===== config.mk =====
export PLATFORM = ihp-sg13g2
export DESIGN_NAME = execute_stage_md
export DESIGN_NICKNAME = d
export VERILOG_FILES = /design/src/rtl/execute_stage_md_pkg.sv /design/src/rtl/execute_stage_md_muldiv_iter.sv /design/src/rtl/execute_stage_md.sv
export SDC_FILE = /design/constraint.sdc
export NUM_CORES = 2
export LEC_CHECK = 0
export ABC_CLOCK_PERIOD_IN_PS = 6270
export BUFFER_PORTS_ARGS = -buffer_cell sg13g2_buf_2
export CORE_MARGIN = 20
export CORE_UTILIZATION = 38
export CTS_BUF_LIST = sg13g2_buf_4
export DETAILED_ROUTE_END_ITERATION = 8
export PLACE_DENSITY = 0.62
export SLEW_MARGIN = 0
export SYNTH_ARGS = -nofsm -noshare
export SYNTH_HDL_FRONTEND = slang
export SYNTH_SLANG_ARGS = --single-unit

===== constraint.sdc =====
create_clock -name clk -period 6.27 [get_ports clk]
set_input_delay 0.9405 -clock clk [delete_from_list [all_inputs] [get_ports clk]]
set_output_delay 0.9405 -clock clk [all_outputs]
set_load 0.01 [all_outputs]

===== src/rtl/execute_stage_md_pkg.sv =====
`default_nettype none
// +----------------------------------------------------------------------------+
// | execute_stage_md_pkg                                                       |
// | Shared encodings for the execute stage and its iterative mul/div unit.     |
// | Rev 1.0                                                                    |
// +----------------------------------------------------------------------------+
package execute_stage_md_pkg;

  // M-extension funct3 encodings
  localparam logic [2:0] c_md_mul    = 3'd0;
  localparam logic [2:0] c_md_mulh   = 3'd1;
  localparam logic [2:0] c_md_mulhsu = 3'd2;
  localparam logic [2:0] c_md_mulhu  = 3'd3;
  localparam logic [2:0] c_md_div    = 3'd4;
  localparam logic [2:0] c_md_divu   = 3'd5;
  localparam logic [2:0] c_md_rem    = 3'd6;
  localparam logic [2:0] c_md_remu   = 3'd7;

  // ALUControl encodings
  localparam logic [2:0] c_alu_add = 3'd0;
  localparam logic [2:0] c_alu_sub = 3'd1;
  localparam logic [2:0] c_alu_and = 3'd2;
  localparam logic [2:0] c_alu_or  = 3'd3;
  localparam logic [2:0] c_alu_xor = 3'd4;
  localparam logic [2:0] c_alu_slt = 3'd5;
  localparam logic [2:0] c_alu_sll = 3'd6;
  localparam logic [2:0] c_alu_srl = 3'd7;

  // Branch funct3 encodings
  localparam logic [2:0] c_br_beq  = 3'd0;
  localparam logic [2:0] c_br_bne  = 3'd1;
  localparam logic [2:0] c_br_blt  = 3'd4;
  localparam logic [2:0] c_br_bge  = 3'd5;
  localparam logic [2:0] c_br_bltu = 3'd6;
  localparam logic [2:0] c_br_bgeu = 3'd7;

  // ResultSrc encodings
  localparam logic [1:0] c_res_alu = 2'd0;
  localparam logic [1:0] c_res_mem = 2'd1;
  localparam logic [1:0] c_res_pc4 = 2'd2;

  typedef enum logic [1:0] {
    S_IDLE = 2'd0,
    S_BUSY = 2'd1,
    S_DONE = 2'd2
  } md_state_t;

endpackage
`default_nettype wire


===== src/rtl/execute_stage_md_muldiv_iter.sv =====
`default_nettype none
// +----------------------------------------------------------------------------+
// | muldiv_iter                                                                |
// | Radix-2 shift-add multiplier / restoring divider on magnitudes + sign fix. |
// | Rev 1.0                                                                    |
// +----------------------------------------------------------------------------+
module muldiv_iter
  import execute_stage_md_pkg::*;
#(
  parameter int XLEN        = 32,
  parameter int MD_LAT_LOG2 = 6
) (
  input  logic            clk,
  input  logic            rst,
  input  logic            i_start,
  input  logic [2:0]      i_funct3,
  input  logic [XLEN-1:0] i_a,
  input  logic [XLEN-1:0] i_b,
  input  logic            i_flush,
  input  logic            i_accept,
  output logic            o_busy,
  output logic            o_done,
  output logic [XLEN-1:0] o_result
);

  localparam logic [MD_LAT_LOG2-1:0] c_last = MD_LAT_LOG2'(XLEN - 1);

  md_state_t              r_state, w_state_nxt;
  logic [MD_LAT_LOG2-1:0] r_cnt;
  logic [XLEN-1:0]        r_hi, r_lo, r_b;
  logic [2:0]             r_f3;
  logic                   r_neg, r_dz;

  logic                   w_sgn_a, w_sgn_b, w_neg_nxt;
  logic [XLEN-1:0]        w_abs_a, w_abs_b;
  logic [XLEN:0]          w_sum, w_shl;
  logic [XLEN-1:0]        w_diff;
  logic                   w_ge;
  logic [2*XLEN-1:0]      w_prod, w_prod_s;
  logic [XLEN-1:0]        w_quo, w_rem;

  // Which operands are treated as two's complement for this funct3
  always_comb begin
    w_sgn_a = 1'b0;
    w_sgn_b = 1'b0;
    case (i_funct3)
      c_md_mul, c_md_mulh, c_md_div, c_md_rem: begin
        w_sgn_a = i_a[XLEN-1];
        w_sgn_b = i_b[XLEN-1];
      end
      c_md_mulhsu: w_sgn_a = i_a[XLEN-1];
      default: ;
    endcase
  end

  assign w_abs_a   = w_sgn_a ? (~i_a + 1'b1) : i_a;
  assign w_abs_b   = w_sgn_b ? (~i_b + 1'b1) : i_b;
  assign w_neg_nxt = (i_funct3 == c_md_rem) ? w_sgn_a : (w_sgn_a ^ w_sgn_b);

  // Multiply step: conditional add into the high half, then shift right
  assign w_sum  = {1'b0, r_hi} + (r_lo[0] ? {1'b0, r_b} : '0);
  // Divide step: shift remainder:quotient left, subtract divisor if it fits
  assign w_shl  = {r_hi, r_lo[XLEN-1]};
  assign w_ge   = (w_shl >= {1'b0, r_b});
  assign w_diff = w_shl[XLEN-1:0] - r_b;

  assign w_prod   = {r_hi, r_lo};
  assign w_prod_s = r_neg ? (~w_prod + 1'b1) : w_prod;
  assign w_quo    = r_dz ? '1 : (r_neg ? (~r_lo + 1'b1) : r_lo);
  assign w_rem    = r_neg ? (~r_hi + 1'b1) : r_hi;

  always_comb begin
    o_result = '0;
    case (r_f3)
      c_md_mul:                           o_result = w_prod_s[XLEN-1:0];
      c_md_mulh, c_md_mulhsu, c_md_mulhu: o_result = w_prod_s[2*XLEN-1:XLEN];
      c_md_div, c_md_divu:                o_result = w_quo;
      default:                            o_result = w_rem;
    endcase
  end

  always_comb begin
    w_state_nxt = r_state;
    case (r_state)
      S_IDLE: if (i_start && !i_flush) w_state_nxt = S_BUSY;
      S_BUSY: begin
        if (i_flush)              w_state_nxt = S_IDLE;
        else if (r_cnt == c_last) w_state_nxt = S_DONE;
      end
      S_DONE: if (i_flush || i_accept) w_state_nxt = S_IDLE;
      default: w_state_nxt = S_IDLE;
    endcase
  end

  always_ff @(posedge clk or posedge rst) begin
    if (rst) begin
      r_state <= S_IDLE;
      r_cnt   <= '0;
      r_hi    <= '0;
      r_lo    <= '0;
      r_b     <= '0;
      r_f3    <= '0;
      r_neg   <= 1'b0;
      r_dz    <= 1'b0;
    end else begin
      r_state <= w_state_nxt;
      if (r_state == S_IDLE && w_state_nxt == S_BUSY) begin
        r_hi  <= '0;
        r_lo  <= w_abs_a;
        r_b   <= w_abs_b;
        r_f3  <= i_funct3;
        r_neg <= w_neg_nxt;
        r_dz  <= ~|i_b;
        r_cnt <= '0;
      end else if (r_state == S_BUSY) begin
        r_cnt <= r_cnt + 1'b1;
        if (r_f3[2]) begin
          r_hi <= w_ge ? w_diff : w_shl[XLEN-1:0];
          r_lo <= {r_lo[XLEN-2:0], w_ge};
        end else begin
          r_hi <= w_sum[XLEN:1];
          r_lo <= {w_sum[0], r_lo[XLEN-1:1]};
        end
      end else begin
        r_cnt <= '0;
      end
    end
  end

  assign o_busy = (r_state == S_BUSY);
  assign o_done = (r_state == S_DONE);

endmodule
`default_nettype wire


===== src/rtl/execute_stage_md.sv =====
`default_nettype none
// +----------------------------------------------------------------------------+
// | execute_stage_md                                                           |
// | Execute stage with ALU, branch resolution, iterative mul/div and E/M reg.  |
// | Rev 1.0                                                                    |
// +----------------------------------------------------------------------------+
module execute_stage_md
  import execute_stage_md_pkg::*;
#(
  parameter int XLEN        = 32,
  parameter int MD_LAT_LOG2 = 6
) (
  input  logic            clk,
  input  logic            rst,
  input  logic [31:0]     InstrE,
  input  logic [XLEN-1:0] RD1_E,
  input  logic [XLEN-1:0] RD2_E,
  input  logic [XLEN-1:0] PCE,
  input  logic [XLEN-1:0] ImmExtE,
  input  logic [XLEN-1:0] PCPlus4E,
  input  logic [4:0]      RdE,
  input  logic            RegWriteE,
  input  logic            MemWriteE,
  input  logic            JumpE,
  input  logic            Jalr,
  input  logic            BranchE,
  input  logic            ALUSrcE,
  input  logic            MulDivE,
  input  logic [2:0]      ALUControlE,
  input  logic [1:0]      ResultSrcE,
  input  logic            StallM,
  input  logic            FlushE,
  output logic            PCSrcE,
  output logic            JalrE,
  output logic [XLEN-1:0] PCTargetE,
  output logic [XLEN-1:0] ALUResultM,
  output logic [XLEN-1:0] WriteDataM,
  output logic [XLEN-1:0] PCPlus4M,
  output logic [31:0]     InstrM,
  output logic [4:0]      RdM,
  output logic            RegWriteM,
  output logic            MemWriteM,
  output logic [1:0]      ResultSrcM,
  output logic            StallE
);

  localparam int SHW = $clog2(XLEN);

  logic [2:0]      w_f3;
  logic [XLEN-1:0] w_srcb, w_alu, w_res, w_pc_target, w_md_result;
  logic            w_take, w_eq, w_lt, w_ltu;
  logic            w_md_busy, w_md_done, w_bubble;

  assign w_f3   = InstrE[14:12];
  assign w_srcb = ALUSrcE ? ImmExtE : RD2_E;

  always_comb begin
    w_alu = '0;
    case (ALUControlE)
      c_alu_add: w_alu = RD1_E + w_srcb;
      c_alu_sub: w_alu = RD1_E - w_srcb;
      c_alu_and: w_alu = RD1_E & w_srcb;
      c_alu_or:  w_alu = RD1_E | w_srcb;
      c_alu_xor: w_alu = RD1_E ^ w_srcb;
      c_alu_slt: w_alu = {{(XLEN-1){1'b0}}, $signed(RD1_E) < $signed(w_srcb)};
      c_alu_sll: w_alu = RD1_E << w_srcb[SHW-1:0];
      default:   w_alu = RD1_E >> w_srcb[SHW-1:0];
    endcase
  end

  // Branch comparison always uses the register operands
  assign w_eq  = (RD1_E == RD2_E);
  assign w_lt  = ($signed(RD1_E) < $signed(RD2_E));
  assign w_ltu = (RD1_E < RD2_E);

  always_comb begin
    w_take = 1'b0;
    case (w_f3)
      c_br_beq:  w_take = w_eq;
      c_br_bne:  w_take = ~w_eq;
      c_br_blt:  w_take = w_lt;
      c_br_bge:  w_take = ~w_lt;
      c_br_bltu: w_take = w_ltu;
      c_br_bgeu: w_take = ~w_ltu;
      default:   w_take = 1'b0;
    endcase
  end

  assign w_pc_target = PCE + ImmExtE;

  muldiv_iter #(
    .XLEN        (XLEN),
    .MD_LAT_LOG2 (MD_LAT_LOG2)
  ) u_muldiv (
    .clk      (clk),
    .rst      (rst),
    .i_start  (MulDivE),
    .i_funct3 (w_f3),
    .i_a      (RD1_E),
    .i_b      (RD2_E),
    .i_flush  (FlushE),
    .i_accept (~StallM),
    .o_busy   (w_md_busy),
    .o_done   (w_md_done),
    .o_result (w_md_result)
  );

  // Stall for the whole IDLE/BUSY span of a mul/div; release once DONE
  assign StallE   = MulDivE & ~FlushE & (w_md_busy | ~w_md_done);
  assign PCSrcE   = ((w_take & BranchE) | JumpE) & ~FlushE & ~StallE;
  assign w_res    = MulDivE ? w_md_result : w_alu;
  assign w_bubble = FlushE | StallE;

  always_ff @(posedge clk or posedge rst) begin
    if (rst) begin
      ALUResultM <= '0;
      WriteDataM <= '0;
      PCPlus4M   <= '0;
      PCTargetE  <= '0;
      InstrM     <= '0;
      RdM        <= '0;
      RegWriteM  <= 1'b0;
      MemWriteM  <= 1'b0;
      ResultSrcM <= '0;
      JalrE      <= 1'b0;
    end else if (StallM) begin
      ALUResultM <= ALUResultM;
    end else if (w_bubble) begin
      ALUResultM <= '0;
      WriteDataM <= '0;
      PCPlus4M   <= '0;
      PCTargetE  <= '0;
      InstrM     <= '0;
      RdM        <= '0;
      RegWriteM  <= 1'b0;
      MemWriteM  <= 1'b0;
      ResultSrcM <= '0;
      JalrE      <= 1'b0;
    end else begin
      ALUResultM <= w_res;
      WriteDataM <= RD2_E;
      PCPlus4M   <= PCPlus4E;
      PCTargetE  <= w_pc_target;
      InstrM     <= InstrE;
      RdM        <= RdE;
      RegWriteM  <= RegWriteE;
      MemWriteM  <= MemWriteE;
      ResultSrcM <= ResultSrcE;
      JalrE      <= Jalr;
    end
  end

endmodule
`default_nettype wire


==> summary.txt <==
Die Height: 417 um
Layout Nets: 5,050
Most frequent cells after synthesis: nand2_1, o21ai_1, buf_1
Setup WS pre-CTS: 1610 ps
Final worst slack: 1690 ps
Via/cell ratio: 6.98
Worst-Margin Slew: 768 ps
Worst VDD drop: 3.18 mV
Hold Crit Start: u_muldiv.r_lo[6]$_DFFE_PP0P_
Root Buffer: buf_4
Tapcells: 0
Dominant synthesized flop cell: dfrbpq_1
Worst Clk Skew: 62.4 ps
Fillers: 9,363
Cells after synthesis: 4,563
Hold depth: 2
Largest family of logic cells by synthesized area: simple AND/OR/NAND/NOR gates
Detailed-route via count: 34,036
Hold Path Sink: u_muldiv.r_lo[6]$_DFFE_PP0P_
Setup TNS: 0 ps
Final Cycle Share: 0.731
DR DRC count: 0
Initial DRT Pass Iterations: 5
Multiplexer area fraction after synthesis: 0.0471
Area grow syn2layout: 5.77%
Run status: finished, final reports clean
Final hold slack: 284 ps
Num CTS Buffers: 65
Synth area leaders: dfrbpq_1, o21ai_1, nand2_1
Clock Power Share: 0.132
Buffer count from post-CTS setup fixing: 0
Critical path startpoint category: input port
RR Endpoint: u_muldiv.r_hi[28]$_DFFE_PP0P_
H-tree Lvls: 3
Maximum root-to-sink buffer count: 3
Share of post-route cells with drive strength above 1: 0.101
Synthesized area per cell: 11.8 um^2
Slew HR: 0.694
RSZ-0062 raised after global routing: no
Clock transition at path regs: 40 ps
Clock latency at the later pin of the worst-skew pair: 490 ps
GRT overflow: 0
Number of antenna diodes: 0
Drt initial violations: 2,968
Switching Share: 0.381
Combinational power share: 0.432
Sw Pwr: 2.71 mW
Wire per inst: 35.4 um
Vias in the first global route: 31,474
Seq cells post-synth: 279
GP Congestion: 0.609
Cell Area, Synth: 54,000 um^2
Register area: 13,700 um^2
Leakage power: 5410 nW
Post-synthesis cell type count: 35
Required @ worst endpoint: 5330 ps
Multi-input gate area: 34,700 um^2
Synth area leader: dfrbpq_1
Max-fanout violation count: 0
# port buffers: 384
Total track usage: 0.123
Die area: 174,000 um^2
Initial Util: 0.383
P per Cell Area: 125 nW/um^2
# IOs: 385
Initial antenna violation count: 3
Antenna Nets Post-Route: 0
Post-CTS Resized: 0
Routed WL: 173,000 um
Worst r2r src: u_muldiv.r_b[8]$_DFFE_PP0P_
Most common cell in the netlist: nand2_1
Sequential fraction of design power: 0.436
Largest net degree at the start of global routing: 9
Internal power: 4.41 mW
CTS tree: done
Final Hold Fails: 0
Hold_buf cts: 0
Min Clock Period, post-route: 4580 ps
CP Class: in -> out
Worst Path Arrival: 3640 ps
Peak Freq: 0.218 GHz
Compound-gate portion of the synthesized area: 0.227
Die W: 417 um
Hold Crit Class: reg -> reg
Final Max Tran Viols: 0
Core box area: 141,000 um^2
Simple-Gate Fraction of Synth Area: 0.269
Sequential fraction of the synthesis area: 0.253
First-pass GRT wire length: 243,000 um
Area fraction of the dominant cell type after synthesis: 0.253
FP Rows: 99
Depth of the worst register-to-register path: 22
CP Max Fanout: 8
Internal reg-to-reg setup slack: 1870 ps
Syn_nets: 4,776
Final setup vio count: 0
Synth Warn #: 1
Crit path capture type: primary output
Max-cap viol count: 0
Area share of xor/xnor cells in the synthesized design: 0.0988
Clk sinks: 279
HPWL Detailed: 145,000 um
[worst max-delay path: stages]
cell and delay [ps]:
buf_2 90, buf_1 210, nor2_1 220, a21o_1 160, nand3_1 110, a21oi_1 100, o21ai_1 80, a21o_1 150
nor3_1 90, nor3_1 80, nor2_1 220, o21ai_1 140, nor2_1 80, o21ai_1 70, o21ai_1 100, nand2_1 100
a21o_1 130, and4_1 110, o21ai_1 100, nand3_1 220, buf_2 150
[flip-flops by register name (all words and copies together), names as in the netlist, 2 cells and up]
name / count
RdM: 5
InstrM: 32
u_muldiv.r_state: 2
u_muldiv.r_hi: 32
ALUResultM: 32
ResultSrcM: 2
PCTargetE: 32
u_muldiv.r_cnt: 6
u_muldiv.r_lo: 32
u_muldiv.r_b: 32
u_muldiv.r_f3: 3
PCPlus4M: 32
WriteDataM: 32
[worst max path at each step]
stage | cells past startpoint | slack (ps) | start | to
6_report | 21 | 1690 | RD1_E[0] | PCSrcE
5_1_grt | 21 | 1360 | RD1_E[0] | PCSrcE
4_1_cts | 21 | 1690 | RD1_E[0] | PCSrcE
3_5_place_dp | 21 | 1610 | ALUSrcE | ALUResultM[31]$_DFFE_PP0N_
3_3_place_gp | 20 | 1630 | ALUSrcE | ALUResultM[31]$_DFFE_PP0N_
2_1_floorplan | 1 | 410 | rst | ALUResultM[0]$_DFFE_PP0N_
[final cells by class]
cell class / instances / area share
inverter: 169 / 0.0161
sequential: 279 / 0.239
multi-input combinational: 3505 / 0.607
clock inverter: 41 / 0.00517
timing repair buffer: 817 / 0.116
clock buffer: 65 / 0.0165
[cells by family (layout without fill, tap and decap cells)]
kind of cell | Yosys count | in the layout
flip-flops | 279 | 279
XOR/XNOR | 368 | 368
multiplexers | 137 | 137
buffers and inverters | 779 | 1092
AND/OR/NAND/NOR | 1760 | 1760
AO/OA/AOI/OAI | 1240 | 1240
[placed cells by master, fill, tap and decap left out, drive strengths merged]
cell type / count
a21o: 80
a21oi: 332
a221oi: 90
a22oi: 124
and2: 78
and3: 17
and4: 5
buf: 882
dfrbpq: 279
inv: 210
mux2: 134
mux4: 3
nand2: 662
nand2b: 72
nand3: 105
nand3b: 15
nand4: 43
nor2: 441
nor2b: 68
nor3: 122
nor4: 56
o21ai: 614
or2: 39
or3: 23
or4: 14
xnor2: 273
xor2: 95
[power by group through the flow]
stage / logic (mW) / clock network [mW] / registers, mW
global placement: 2.98 / 0 / 3.13
global route: 3.36 / 1.02 / 3.14
finish: 3.08 / 0.940 / 3.11
floorplan: 2.45 / 0 / 2.96
CTS: 3.02 / 0.936 / 3.11
detailed placement: 3.01 / 0 / 3.13
[layer usage]
metal   wire length, um  GRT usage  up-vias
Metal5             1670    0.00288        -
Metal4            13900    0.00931       84
Metal3            76300      0.198     1745
Metal2            80800      0.290    16099
Metal1                -          -    16108
[stage by stage]
step	total power, mW	instances	area [um^2]	util
floorplan	5.41	4563	54000	-
global placement	6.12	4770	55900	0.397
detailed placement	6.14	4770	55900	0.397
CTS	7.06	4876	57200	0.405
global route	7.51	4876	57200	0.405
finish	7.13	4876	57200	0.405
No activity file was read; power rests on OpenSTA's default activity.
